==> src/rtl/alu_pkg.sv <==
// Shared ALU definitions: operation encodings and default datapath widths
// used by the operand stage and its register file.
package alu_pkg;

  localparam int ALU_DATA_W = 32;
  localparam int ALU_ADDR_W = 5;
  localparam int IMM_W      = 16;
  localparam int SEL_W      = 4;

  typedef enum logic [SEL_W-1:0] {
    ALU_AND = 4'b0000,
    ALU_OR  = 4'b0001,
    ALU_ADD = 4'b0010,
    ALU_MUL = 4'b0011,
    ALU_DIV = 4'b0100,
    ALU_XOR = 4'b0101,
    ALU_SUB = 4'b0110,
    ALU_SLT = 4'b0111,
    ALU_SLL = 4'b1000
  } alu_op_e;

endpackage

==> src/rtl/regfile.sv <==
// Register file with two asynchronous read ports and one synchronous write
// port; register 0 is hard-wired to zero and reset clears every entry.
module regfile
  import alu_pkg::*;
#(
  parameter int DATA_W = ALU_DATA_W,
  parameter int ADDR_W = ALU_ADDR_W
) (
  input  logic              clk,
  input  logic              rst,
  input  logic [ADDR_W-1:0] ra_addr,
  output logic [DATA_W-1:0] ra_data,
  input  logic [ADDR_W-1:0] rb_addr,
  output logic [DATA_W-1:0] rb_data,
  input  logic              we,
  input  logic [ADDR_W-1:0] wa,
  input  logic [DATA_W-1:0] wd
);

  localparam int NREGS = 1 << ADDR_W;

  logic [NREGS-1:0][DATA_W-1:0] regs_q;
  logic [NREGS-1:0][DATA_W-1:0] regs_d;

  always_comb begin
    regs_d = regs_q;
    if (we && (wa != '0)) begin
      regs_d[wa] = wd;
    end
  end

  // Reset wins over a simultaneous write.
  always_ff @(posedge clk) begin
    if (rst) begin
      regs_q <= '0;
    end else begin
      regs_q <= regs_d;
    end
  end

  assign ra_data = (ra_addr == '0) ? '0 : regs_q[ra_addr];
  assign rb_data = (rb_addr == '0) ? '0 : regs_q[rb_addr];

endmodule

==> src/rtl/operand_stage.sv <==
// ID/EX operand stage: reads the register file, selects OP2 and registers the
// ALU operands. Define OPERAND_BYPASS_EN to forward same-cycle write-back data.
module operand_stage
  import alu_pkg::*;
#(
  parameter int DATA_W = ALU_DATA_W,
  parameter int ADDR_W = ALU_ADDR_W
) (
  input  logic              clk,
  input  logic              rst,
  input  logic              in_valid,
  input  logic [ADDR_W-1:0] rs_addr,
  input  logic [ADDR_W-1:0] rt_addr,
  input  logic [15:0]       imm,
  input  logic              alu_src,
  input  logic              sign_ext,
  input  logic [3:0]        sel_in,
  input  logic              we,
  input  logic [ADDR_W-1:0] wa,
  input  logic [DATA_W-1:0] wd,
  input  logic              stall,
  input  logic              flush,
  output logic              out_valid,
  output logic [DATA_W-1:0] OP1,
  output logic [DATA_W-1:0] OP2,
  output logic [3:0]        sel,
  output logic [DATA_W-1:0] rt_data
);

  function automatic logic [DATA_W-1:0] ext_imm(input logic [IMM_W-1:0] imm_i,
                                                input logic             sext);
    logic signed [IMM_W-1:0]  imm_s;
    logic signed [DATA_W-1:0] wide_s;
    imm_s  = imm_i;
    wide_s = DATA_W'(imm_s);
    return sext ? wide_s : {{(DATA_W-IMM_W){1'b0}}, imm_i};
  endfunction

  logic [DATA_W-1:0] rs_rdata;
  logic [DATA_W-1:0] rt_rdata;
  logic [DATA_W-1:0] rs_val;
  logic [DATA_W-1:0] rt_val;

  regfile #(
    .DATA_W (DATA_W),
    .ADDR_W (ADDR_W)
  ) u_regfile (
    .clk     (clk),
    .rst     (rst),
    .ra_addr (rs_addr),
    .ra_data (rs_rdata),
    .rb_addr (rt_addr),
    .rb_data (rt_rdata),
    .we      (we),
    .wa      (wa),
    .wd      (wd)
  );

  always_comb begin
    rs_val = rs_rdata;
    rt_val = rt_rdata;
`ifdef OPERAND_BYPASS_EN
    if (we && (wa != '0) && (wa == rs_addr)) begin
      rs_val = wd;
    end
    if (we && (wa != '0) && (wa == rt_addr)) begin
      rt_val = wd;
    end
`endif
  end

  logic              vld_p1_q;
  logic              vld_p1_d;
  logic [DATA_W-1:0] op1_p1_q;
  logic [DATA_W-1:0] op1_p1_d;
  logic [DATA_W-1:0] op2_p1_q;
  logic [DATA_W-1:0] op2_p1_d;
  logic [DATA_W-1:0] rtd_p1_q;
  logic [DATA_W-1:0] rtd_p1_d;
  logic [3:0]        sel_p1_q;
  logic [3:0]        sel_p1_d;

  // ID -> EX boundary: flush beats stall, stall beats a new capture.
  always_comb begin
    vld_p1_d = vld_p1_q;
    op1_p1_d = op1_p1_q;
    op2_p1_d = op2_p1_q;
    rtd_p1_d = rtd_p1_q;
    sel_p1_d = sel_p1_q;
    if (flush) begin
      vld_p1_d = 1'b0;
      sel_p1_d = ALU_AND;
    end else if (!stall) begin
      vld_p1_d = in_valid;
      if (in_valid) begin
        op1_p1_d = rs_val;
        op2_p1_d = alu_src ? ext_imm(imm, sign_ext) : rt_val;
        rtd_p1_d = rt_val;
        sel_p1_d = sel_in;
      end
    end
  end

  always_ff @(posedge clk) begin
    if (rst) begin
      vld_p1_q <= 1'b0;
      op1_p1_q <= '0;
      op2_p1_q <= '0;
      rtd_p1_q <= '0;
      sel_p1_q <= '0;
    end else begin
      vld_p1_q <= vld_p1_d;
      op1_p1_q <= op1_p1_d;
      op2_p1_q <= op2_p1_d;
      rtd_p1_q <= rtd_p1_d;
      sel_p1_q <= sel_p1_d;
    end
  end

  assign out_valid = vld_p1_q;
  assign OP1       = op1_p1_q;
  assign OP2       = op2_p1_q;
  assign sel       = sel_p1_q;
  assign rt_data   = rtd_p1_q;

endmodule

==> config.mk <==
export PLATFORM = asap7
export DESIGN_NAME = operand_stage
export DESIGN_NICKNAME = d
export VERILOG_FILES = /design/src/rtl/alu_pkg.sv /design/src/rtl/regfile.sv /design/src/rtl/operand_stage.sv
export SDC_FILE = /design/constraint.sdc
export NUM_CORES = 2
export LEC_CHECK = 0
export ABC_AREA = 1
export BUFFER_PORTS_ARGS = -buffer_cell BUFx2_ASAP7_75t_R
export CORE_ASPECT_RATIO = 0.75
export CORE_UTILIZATION = 50
export CORNER = TC
export CTS_BUF_LIST = BUFx2_ASAP7_75t_R
export CTS_CLUSTER_DIAMETER = 10
export CTS_CLUSTER_SIZE = 8
export DETAILED_ROUTE_END_ITERATION = 12
export PLACE_DENSITY = 0.79
export SYNTH_ARGS = -nofsm -noshare
export SYNTH_HDL_FRONTEND = slang
export SYNTH_SLANG_ARGS = --single-unit
==> constraint.sdc <==
# times in ps, capacitances in fF
create_clock -name clk -period 390 [get_ports clk]
set_input_delay 0 -clock clk [delete_from_list [all_inputs] [get_ports clk]]
set_output_delay 0 -clock clk [all_outputs]
set_load 3 [all_outputs]
==> asap7_excerpts/config.mk <==
# Some lines of asap7/config.mk
# A value set with ?= is a default, which the design's own settings replace.
export DONT_USE_CELLS          = *x1p*_ASAP7* *xp*_ASAP7*
export DONT_USE_CELLS          += SDF* ICG*
export IO_PLACER_H             ?= M4
export IO_PLACER_V             ?= M5
export PLACE_DENSITY ?= 0.60
export MIN_ROUTING_LAYER       ?= M2
export MIN_CLK_ROUTING_LAYER   ?= M4
export MAX_ROUTING_LAYER       ?= M7
==> asap7_excerpts/tech.lef <==
# Some lines of asap7/lef/asap7_tech_1x_201209.lef
LAYER M1
  TYPE ROUTING ;
  DIRECTION VERTICAL ;
  PITCH 0.036 ;
  WIDTH 0.018 ;
END M1
LAYER M2
  TYPE ROUTING ;
  DIRECTION HORIZONTAL ;
  WIDTH 0.018 ;
  PITCH 0.045 0.036 ;
END M2
LAYER M3
  TYPE ROUTING ;
  DIRECTION VERTICAL ;
  PITCH 0.036 ;
  WIDTH 0.018 ;
END M3
LAYER M4
  TYPE ROUTING ;
  DIRECTION HORIZONTAL ;
  PITCH 0.048 ;
  WIDTH 0.024 ;
END M4
LAYER M5
  TYPE ROUTING ;
  DIRECTION VERTICAL ;
  PITCH 0.048 ;
  WIDTH 0.024 ;
END M5
LAYER M6
  TYPE ROUTING ;
  DIRECTION HORIZONTAL ;
  PITCH 0.064 ;
  WIDTH 0.032 ;
END M6
LAYER M7
  TYPE ROUTING ;
  DIRECTION VERTICAL ;
  PITCH 0.064 ;
  WIDTH 0.032 ;
  TYPE ROUTING ;
  DIRECTION VERTICAL ;
END M7
# Some lines of asap7/lef/asap7sc7p5t_28_R_1x_220121a.lef
SITE asap7sc7p5t
  CLASS CORE ;
  SIZE 0.054 BY 0.270 ;
END asap7sc7p5t
==> asap7_excerpts/setRC.tcl <==
# Some lines of asap7/setRC.tcl
# Resistance in kohm and capacitance in fF, per um of wire. Final timing uses extracted values instead.
set_layer_rc -layer M2 -resistance 4.62311E-02 -capacitance 1.84542E-01
set_layer_rc -layer M3 -resistance 3.63251E-02 -capacitance 1.53955E-01
set_layer_rc -layer M4 -resistance 2.03083E-02 -capacitance 1.89434E-01
set_layer_rc -layer M5 -resistance 1.93005E-02 -capacitance 1.71593E-01
set_layer_rc -layer M6 -resistance 1.18619E-02 -capacitance 1.76146E-01
set_layer_rc -layer M7 -resistance 1.25311E-02 -capacitance 1.47030E-01
set_wire_rc -signal -resistance 3.23151E-02 -capacitance 1.73323E-01
set_wire_rc -clock -resistance 5.13971E-02 -capacitance 1.44549E-01
==> asap7_excerpts/cells.lib <==
/* An excerpt, not the whole library; the values are those that the flow read. It holds, for a
   selection of cell families, the type with the most total area after synthesis. Some cells of the
   worst setup path after synthesis are included. Some of that path's arcs have their delay table,
   in full. Further tables are examples, with their first few index points only. All files have the
   units and conditions of the first. Everything else is left out. */
/* asap7/lib/NLDM/asap7sc7p5t_AO_RVT_TT_nldm_211120.lib.gz */
library (asap7sc7p5t_AO_RVT_TT_nldm_211120) {
  delay_model : table_lookup;
  capacitive_load_unit (1,ff);
  leakage_power_unit : "1pW";
  time_unit : "1ps";
  voltage_unit : "1V";
  nom_temperature : 25;
  nom_voltage : 0.7;
  operating_conditions (PVT_0P7V_25C) {
    process : 1;
    temperature : 25;
    voltage : 0.7;
  }
  lu_table_template (delay_template_7x7_x1) {
    variable_1 : input_net_transition;
    variable_2 : total_output_net_capacitance;
  }
  cell (AOI21x1_ASAP7_75t_R) {
    area : 0.11664;
    leakage_power () {
      value : 126.959;
    }
    pin (Y) {
      direction : output;
      function : "(!A1 * !B) + (!A2 * !B)";
      timing () {
        related_pin : "A1";
        timing_sense : negative_unate;
        timing_type : combinational;
        cell_rise (delay_template_7x7_x1) {
          index_1 ("5, 10, 20, 40, 80, 160, 320");
          index_2 ("0.36, 0.72, 1.44, 2.88, 5.76, 11.52, 23.04");
          values ( \
            "8.22399, 9.76198, 12.7172, 18.4167, 29.631, 51.928, 96.4664", \
            "9.4793, 11.0027, 13.9756, 19.7324, 31.0021, 53.3398, 97.9314", \
            "11.3523, 13.1862, 16.4899, 22.2574, 33.635, 56.0495, 100.545", \
            "14.0244, 16.2676, 20.1967, 27.066, 38.7575, 61.2457, 105.968", \
            "17.652, 20.5983, 25.655, 34.1031, 48.176, 71.9546, 116.575", \
            "22.6712, 26.352, 33.1994, 44.1674, 61.6613, 90.2957, 138.16", \
            "30.0148, 35.0415, 43.6457, 58.3242, 81.2766, 117.094, 175.025" \
          );
        }
      }
    }
    pin (A1) {
      direction : input;
      capacitance : 1.11252;
      rise_capacitance : 1.09883;
      fall_capacitance : 1.11252;
    }
    pin (A2) {
      direction : input;
      capacitance : 0.963289;
      rise_capacitance : 0.963289;
      fall_capacitance : 0.962465;
    }
    pin (B) {
      direction : input;
      capacitance : 1.13437;
      rise_capacitance : 1.13437;
      fall_capacitance : 1.1324;
    }
  }
}
/* asap7/lib/NLDM/asap7sc7p5t_INVBUF_RVT_TT_nldm_220122.lib.gz */
library (asap7sc7p5t_INVBUF_RVT_TT_nldm_211120) {
  lu_table_template (delay_template_7x7_x1) {
    variable_1 : input_net_transition;
    variable_2 : total_output_net_capacitance;
  }
  cell (BUFx2_ASAP7_75t_R) {
    area : 0.0729;
    leakage_power () {
      value : 136.426;
    }
    pin (Y) {
      direction : output;
      function : "A";
      timing () {
        related_pin : "A";
        timing_sense : positive_unate;
        timing_type : combinational;
        cell_rise (delay_template_7x7_x1) {
          index_1 ("5, 10, 20, 40, 80, 160, 320");
          index_2 ("1.44, 2.88, 5.76, 11.52, 23.04, 46.08, 92.16");
          values ( \
            "17.1391, 20.4947, 26.5415, 38.1179, 60.9729, 106.576, 197.685", \
            "18.9382, 22.2233, 28.3809, 39.8884, 62.7182, 108.327, 199.436", \
            "22.2077, 25.515, 31.5351, 43.0399, 65.9169, 111.526, 202.637", \
            "27.6291, 31.04, 37.1229, 48.6769, 71.4952, 117.088, 208.215", \
            "34.9755, 38.488, 44.615, 56.2311, 79.1033, 124.755, 215.846", \
            "44.65, 48.4698, 54.6971, 66.3408, 89.2373, 135.164, 226.117", \
            "56.8816, 61.3067, 67.9985, 79.7046, 102.412, 148.057, 239.265" \
          );
        }
      }
    }
    pin (A) {
      direction : input;
      capacitance : 0.534279;
      rise_capacitance : 0.534279;
      fall_capacitance : 0.53423;
    }
  }
}
/* asap7/lib/NLDM/asap7sc7p5t_OA_RVT_TT_nldm_211120.lib.gz */
library (asap7sc7p5t_OA_RVT_TT_nldm_211120) {
  power_lut_template (power_template_7x7_x1) {
    variable_1 : input_transition_time;
    variable_2 : total_output_net_capacitance;
  }
  cell (OA211x2_ASAP7_75t_R) {
    area : 0.11664;
    leakage_power () {
      value : 158.446;
    }
    pin (Y) {
      direction : output;
      function : "(A1 * B * C) + (A2 * B * C)";
      internal_power () {
        related_pin : "C";
        when : "(!A1 * A2 * B)";
        rise_power (power_template_7x7_x1) {
          index_1 ("5, 10, 20");
          index_2 ("1.44, 2.88, 5.76");
          values ( \
            "0.182451, 0.188444, 0.196101", \
            "0.18054, 0.186668, 0.194851", \
            "0.179179, 0.184837, 0.192528" \
          );
        }
      }
    }
    pin (A1) {
      direction : input;
      capacitance : 0.488092;
      rise_capacitance : 0.483123;
      fall_capacitance : 0.488092;
    }
    pin (A2) {
      direction : input;
      capacitance : 0.516908;
      rise_capacitance : 0.516651;
      fall_capacitance : 0.516908;
    }
    pin (B) {
      direction : input;
      capacitance : 0.393812;
      rise_capacitance : 0.393812;
      fall_capacitance : 0.387549;
    }
    pin (C) {
      direction : input;
      capacitance : 0.404454;
      rise_capacitance : 0.404454;
      fall_capacitance : 0.395856;
    }
  }
}
/* asap7/lib/NLDM/asap7sc7p5t_SEQ_RVT_TT_nldm_220123.lib */
library (asap7sc7p5t_SEQ_RVT_TT_nldm_220123) {
  power_lut_template (passive_power_template_7x1) {
    variable_1 : input_transition_time;
  }
  cell (DFFHQNx1_ASAP7_75t_R) {
    area : 0.2916;
    leakage_power () {
      value : 229.737;
    }
    pin (QN) {
      direction : output;
      function : "IQN";
    }
    pin (CLK) {
      direction : input;
      capacitance : 0.474736;
      rise_capacitance : 0.474467;
      fall_capacitance : 0.474736;
      internal_power () {
        when : "(!D * !QN)";
        fall_power (passive_power_template_7x1) {
          index_1 ("5, 10");
          values ( \
            "0.573837, 0.570405" \
          );
        }
      }
    }
    pin (D) {
      direction : input;
      capacitance : 0.558822;
      rise_capacitance : 0.558822;
      fall_capacitance : 0.555706;
    }
    ff (IQN,IQNN) {
      clocked_on : "CLK";
      next_state : "!D";
    }
  }
}
/* asap7/lib/NLDM/asap7sc7p5t_SIMPLE_RVT_TT_nldm_211120.lib.gz */
library (asap7sc7p5t_SIMPLE_RVT_TT_nldm_211120) {
  cell (NAND2x1_ASAP7_75t_R) {
    area : 0.08748;
    leakage_power () {
      value : 91.2355;
    }
    pin (Y) {
      direction : output;
      function : "(!A) + (!B)";
    }
    pin (A) {
      direction : input;
      capacitance : 0.990183;
      rise_capacitance : 0.990183;
      fall_capacitance : 0.953971;
    }
    pin (B) {
      direction : input;
      capacitance : 0.990331;
      rise_capacitance : 0.988843;
      fall_capacitance : 0.990331;
    }
  }
}
* After elaboration in Yosys (flattened, before gate mapping)
Cells that the tools add are included.
W data, S select, Z words.
** Storage, ports and cells
- Bits in registers :: 1125
** Operators by class
- Magnitude comparators :: 4
- Multiplexer cells :: 11
- Reduce and logical (&&, ||, !) cells :: 8
- Bitwise operators :: 2
** Operators by type and width (count)
- $bwmux W1024 :: 1
- $bmux W32 S5 :: 2
- $mux W32 :: 7
- $demux W32 S5 :: 1
- $lt A5 B6 Y1 const B :: 3
- $logic_not A5 Y1 :: 2
- $ge A5 B1 Y1 const B :: 1
- $reduce_bool A5 Y1 :: 1
- $reduce_and A3 Y1 :: 1
- $logic_and A1 B1 Y1 :: 2
- $not A1 Y1 :: 2
- $reduce_and A2 Y1 :: 1
- $reduce_or A2 Y1 :: 1

* Logic depth before layout (Yosys ltp)
- Depth after elaboration :: 5
- Depth in mapped cells :: 12

* Cells and area by module
From an unflattened synthesis, not the netlist that was laid out.
** Second synthesis, totals
- Cell total of the unflattened synthesis :: 8798
- Area, all modules :: 1043.097 um^2
** By module, submodules not included
- regfile :: instances 1, area each 967.266 um^2, cells each 8169, seq. area each 289.267 um^2
- operand_stage :: instances 1, area each 75.831 um^2, cells each 629, seq. area each 29.452 um^2

* Least setup slack after synthesis
Ideal clock, no wire load.
- Kind :: input-to-reg
- Start point :: input port rt_addr[3]
- End point :: register op2_p1_q[28] (netlist: OP2[28])
- Path slack :: 175.8 ps
- Buffers on the path :: 3
- Arrival time :: 192.7 ps
- Setup time :: 21.5 ps
- Stages on the path :: 9
- Cell sequence :: BUFx2 BUFx2 BUFx2 OAI21x1 AOI21x1 OAI21x1 AOI21x1 NAND2x1 AOI21x1
** Between the ends
- Cells in the longest elaborated chain, start to end :: 4
- Elaborated cells on any way between the ends :: 5
- Classes of those cells :: mux: 4; reduce/logical: 1
** RTL lines
- start, declared :: RTL line operand_stage.sv:13 : input logic [ADDR_W-1:0] rt_addr,
- $bmux W32 S5 :: RTL line regfile.sv:42 : assign rb_data = (rb_addr == '0) ? '0 : regs_q[rb_addr];
- $mux W32 (not written as such) :: RTL line regfile.sv:42
- $mux W32 (*) :: RTL line regfile.sv:42
- $mux W32 (*) :: RTL line operand_stage.sv:97 : op2_p1_d = alu_src ? ext_imm(imm, sign_ext) : rt_val;
- end signal, assigned :: RTL line operand_stage.sv:114 : op2_p1_q <= op2_p1_d;
- end, declared :: RTL line operand_stage.sv:76 : logic [DATA_W-1:0] op2_p1_q;
Mark *: on every way between the ends. The rest lies on a longest branch, timed or not. The select of a mux whose other input is x is not followed.
A chain may end at the register's enable or synchronous reset.

* Worst setup path in the final report
- Start point :: input port rs_addr[1]
- End point :: register op1_p1_q[3] (netlist: OP1[3])
** Between the ends
- Cells in the longest elaborated chain, start to end :: 3
- Elaborated cells on any way between the ends :: 4
- Classes of those cells :: mux: 3; reduce/logical: 1
** RTL lines
- start, declared :: RTL line operand_stage.sv:12 : input logic [ADDR_W-1:0] rs_addr,
- $bmux W32 S5 :: RTL line regfile.sv:41 : assign ra_data = (ra_addr == '0) ? '0 : regs_q[ra_addr];
- $mux W32 (not written as such) :: RTL line regfile.sv:41
- $mux W32 (*) :: RTL line regfile.sv:41
- end signal, assigned :: RTL line operand_stage.sv:113 : op1_p1_q <= op1_p1_d;
- end, declared :: RTL line operand_stage.sv:74 : logic [DATA_W-1:0] op1_p1_q;
Marks and branches as above.

* The excerpt's cells in the synthesized netlist
** Instances and area
- DFFHQNx1 :: count 1093, total area 318.719 um^2
- OA211x2 :: count 1016, total area 118.506 um^2
- NAND2x1 :: count 1213, total area 106.113 um^2
- AOI21x1 :: count 714, total area 83.281 um^2
- BUFx2 :: count 656, total area 47.822 um^2
- types not in the excerpt (24) :: count 3906, total area 344.861 um^2
- total :: count 8598, total area 1019.302 um^2

* Cell delays on the worst setup path before layout
Ideal clock, no wire load.
** Launch
- Kind :: input-to-reg
- Arrival at the input port :: 0.0 ps
** Arcs
- BUFx2 :: arc A -> Y, edges rise -> rise, slew at the input 0.0 ps, fanout 4, load 3.23 fF, cell delay 19.5 ps
- BUFx2 :: arc A -> Y, edges rise -> rise, slew at the input 18.2 ps, fanout 10, load 8.59 fF, cell delay 36.6 ps
- BUFx2 :: arc A -> Y, edges rise -> rise, slew at the input 41.1 ps, fanout 10, load 11.46 fF, cell delay 48.8 ps
- OAI21x1 :: arc B -> Y, edges rise -> fall, slew at the input 53.7 ps, fanout 1, load 0.96 fF, cell delay 18.9 ps
- AOI21x1 :: arc A2 -> Y, edges fall -> rise, slew at the input 20.9 ps, fanout 1, load 0.95 fF, cell delay 15.3 ps
- OAI21x1 :: arc A2 -> Y, edges rise -> fall, slew at the input 19.1 ps, fanout 1, load 1.11 fF, cell delay 12.2 ps
- AOI21x1 :: arc A1 -> Y, edges fall -> rise, slew at the input 22.6 ps, fanout 2, load 1.54 fF, cell delay 17.4 ps
- NAND2x1 :: arc B -> Y, edges rise -> fall, slew at the input 25.9 ps, fanout 1, load 0.96 fF, cell delay 12.1 ps
- AOI21x1 :: arc A2 -> Y, edges fall -> rise, slew at the input 14.3 ps, fanout 1, load 0.56 fF, cell delay 12.0 ps
** At the end point
- Arrival time :: 192.7 ps
- Data required time :: 368.5 ps
- Path slack :: 175.8 ps

==> impl_metrics.json <==
{
  "cp.required_ps": 528,
  "rsz0062_at_grt": "false",
  "area_delta_synth_final_pct": 4.98,
  "grt_pass1_wl_um": 46300,
  "drive_gt1_share_pct": 33.9,
  "p_leak_uw": 1.00,
  "grt-ovfl-total": 0,
  "vias_per_cell": 9.15,
  "drc": 0,
  "wl_per_cell_um": 3.45,
  "cts_tree": "built",
  "layout_min_cycle_time_ps": 392,
  "timing.fmax_ghz": 2.55,
  "violations": "max-slew violations, negative setup slack",
  "cp_slowest_cell": "BUFx2",
  "worstPathCellList": "BUFx2, BUFx2, BUFx2, BUFx8, BUFx2, INVx8, BUFx10, AOI21x1, OAI21x1, AOI21x1, OAI21x1, BUFx2, AOI21x1, BUFx2, OAI21x1, BUFx2, AOI21x1, BUFx2",
  "vias": 86300,
  "grt_use_total_pct": 17.0,
  "grt_pass1_vias": 73900,
  "core_area_mm2": 0.00202,
  "place_hpwl_um": 19100,
  "place_area_mm2": 0.00101,
  "cts_root_buf": "BUFx2",
  "drtIter0Drc": 2087,
  "cts_setup_buffers": 0,
  "fin_nets": 9054,
  "cts_sinks": 1093,
  "ant_nets": 0,
  "dr.pass1.iters": 5,
  "grt_max_degree": 87,
  "yosysUniqueCellTypes": 29,
  "final_cell_mix": "NAND2x1 (1213), DFFHQNx1 (1093), OA211x2 (1016)",
  "path_clk_slew_ps": 29,
  "power_frac_seq_pct": 53.9,
  "dieWidth_um": 54.1,
  "synth_nets": 8673,
  "startpoint_type": "input port",
  "slew_headroom_pct": -15.8,
  "place_congestion": 0.618,
  "io_pins": 176,
  "slew_violations": 14,
  "final_util_pct": 52.9,
  "avgSynthCellArea_um2": 0.119,
  "p_switching_uw": 2040,
  "hold_viol_final": 0,
  "p_per_area_mw_per_mm2": 5900,
  "die_y_um": 41.1,
  "setup_violations": 1,
  "p_clk_share_pct": 25.0,
  "critical_path_arrival_ps": 531,
  "switching_share_pct": 32.3,
  "netlist_instances": 8598,
  "comb_power_share_pct": 21.1,
  "period_share_pct": 101,
  "syn_area_mm2": 0.00102,
  "cap_violations": 0,
  "cpMostUsedCell": "BUFx2",
  "intPower_uw": 4270,
  "die_area_mm2": 0.00223,
  "fin_ws_ps": -2.14,
  "drt-total-wl_um": 32500,
  "status": "complete, but fails checks",
  "synth_warnings": 1,
  "rows": 144,
  "vdd_drop_max_uv": 2710,
  "diodes": 0,
  "insertion_delay_ps": 164,
  "cts_buffer_depth": 3,
  "crit_buf_inv": 11,
  "port_buffers": 175,
  "worstMarginPinSlew_ps": 371,
  "fillCellCount": 9534,
  "critPathMaxStageDelay_ps": 69,
  "cts_buffers": 154,
  "crit_fanout": 59,
  "setup_tns_ps": -2.14,
  "htree_levels": 4,
  "crit_type": "input port to flop",
  "mostFrequentLayoutCell": "NAND2x1",
  "start_util_pct": 50.4,
  "cpLargestDelayFamily": "buffers and inverters",
  "ys_ff_latch": 1093,
  "finalInstanceArea_mm2": 0.00107,
  "yosysSeqAreaShare_pct": 31.3,
  "cp-end-kind": "flop",
  "hold_class": "input port to flop",
  "skew_ps": 14.5
}
[through the flow]
step | worst slack, ps | cells | power (uW) | hold WS, ps
after global placement | 49.6 | 8607 | 4720 | 27.9
final | -2.14 | 9426 | 6310 | 15.0
after floorplan | 176 | 8598 | 4560 | 10.8
after detailed placement | 48.0 | 8607 | 4740 | 27.6
after CTS | 33.5 | 9406 | 6230 | 0.342
after global routing | 18.5 | 9426 | 6420 | 0.281
[power groups by stage]
| stage | Combinational [uW] | Sequential [uW] | Clock (uW) |
|---|---|---|---|
| floorplan | 1010 | 3540 | 0 |
| global placement | 1180 | 3550 | 0 |
| detailed placement | 1190 | 3550 | 0 |
| CTS | 1290 | 3400 | 1530 |
| global route | 1360 | 3400 | 1650 |
| finish | 1330 | 3400 | 1580 |
[registers in the layout, summed over array words and instances (netlist names)]
| name | count |
|---|---|
| rt_data | 32 |
| OP1 | 32 |
| sel | 4 |
| out_valid | 1 |
| OP2 | 32 |
| u_regfile.regs_q | 992 |
[cell type report]
class / instances / area (um2) / share of cell area [%]
clock inverter: 7 / 0.467 / 0.0436
tap: 434 / 12.7 / 1.18
inverter: 860 / 38.4 / 3.59
sequential: 1093 / 319 / 29.8
multi-input combinational: 5755 / 592 / 55.4
clock buffer: 162 / 11.8 / 1.10
timing repair buffer: 1115 / 95.6 / 8.94
[final timing paths]
path	start	endpoint	slack, ps	cells past startpoint
worst max-delay path	rs_addr[1]	OP1[3]$_SDFFE_PP0P_	-2	18
worst min-delay path	rs_addr[0]	OP1[15]$_SDFFE_PP0P_	15	10
worst max register to register	u_regfile.regs_q[209]$_SDFFE_PP0P_	OP2[17]$_SDFFE_PP0P_	62	13
worst min register to register	OP1[13]$_SDFFE_PP0P_	OP1[13]$_SDFFE_PP0P_	67	2
[worst register-to-register path: stages (launching register included)]
cell      delay (ps)
DFFHQNx1          61
INVx1             21
NAND2x1           14
AOI21x1           18
OAI21x1           16
AOI21x1           16
BUFx2             24
OAI21x1            9
BUFx2             24
AOI21x1           32
NAND2x1           18
BUFx2             23
AOI21x1           11
BUFx2             26
[per-layer routing]
metal / vias up / track usage [%] / wire (um)
M6: 4 / 0.168 / 93
M7: - / 0 / 4
M5: 64 / 3.60 / 1080
M3: 9663 / 31.2 / 14300
M1: 29600 / - / -
M4: 988 / 9.48 / 7570
M2: 45900 / 39.3 / 9480
[synth_stat cells]
master,number,area share (%)
BUFx4f,17,0.19
BUFx2,656,4.7
AND3x2,1,0.010
OR2x2,82,0.70
NOR3x1,6,0.094
BUFx3,168,1.4
BUFx4,18,0.18
NAND2x1,1213,10
OAI21x1,991,11
OA211x2,1016,12
AOI221x1,13,0.26
NAND2x2,23,0.33
NOR2x1,416,3.6
OR3x1,60,0.51
OA21x2,360,3.6
OR4x1,1,0.010
INVx1,850,3.6
INVx4,1,0.0086
AOI211x1,9,0.15
AOI21x1,714,8.2
BUFx6f,13,0.19
AO21x1,554,4.8
INVx2,8,0.046
BUFx5,18,0.21
DFFHQNx1,1093,31
AO22x1,6,0.077
INVx5,1,0.010
AND3x1,26,0.22
AND2x2,264,2.3
[cell families (layout without fill, tap and decap cells)]
group	count (synthesis)	after routing	share of synthesized area, %
AO/OA/AOI/OAI	3663	3663	40.0
AND/OR/NAND/NOR	2092	2092	18.1
buffers and inverters	1750	2144	10.6
flip-flops	1093	1093	31.3
[repair_timing]
action                                  CTS  global route
endpoints found under the hold margin  1093           106
setup endpoints to repair                 0             0
hold buffers                            630            20
Note: power is estimated with default switching activity, not from simulation.
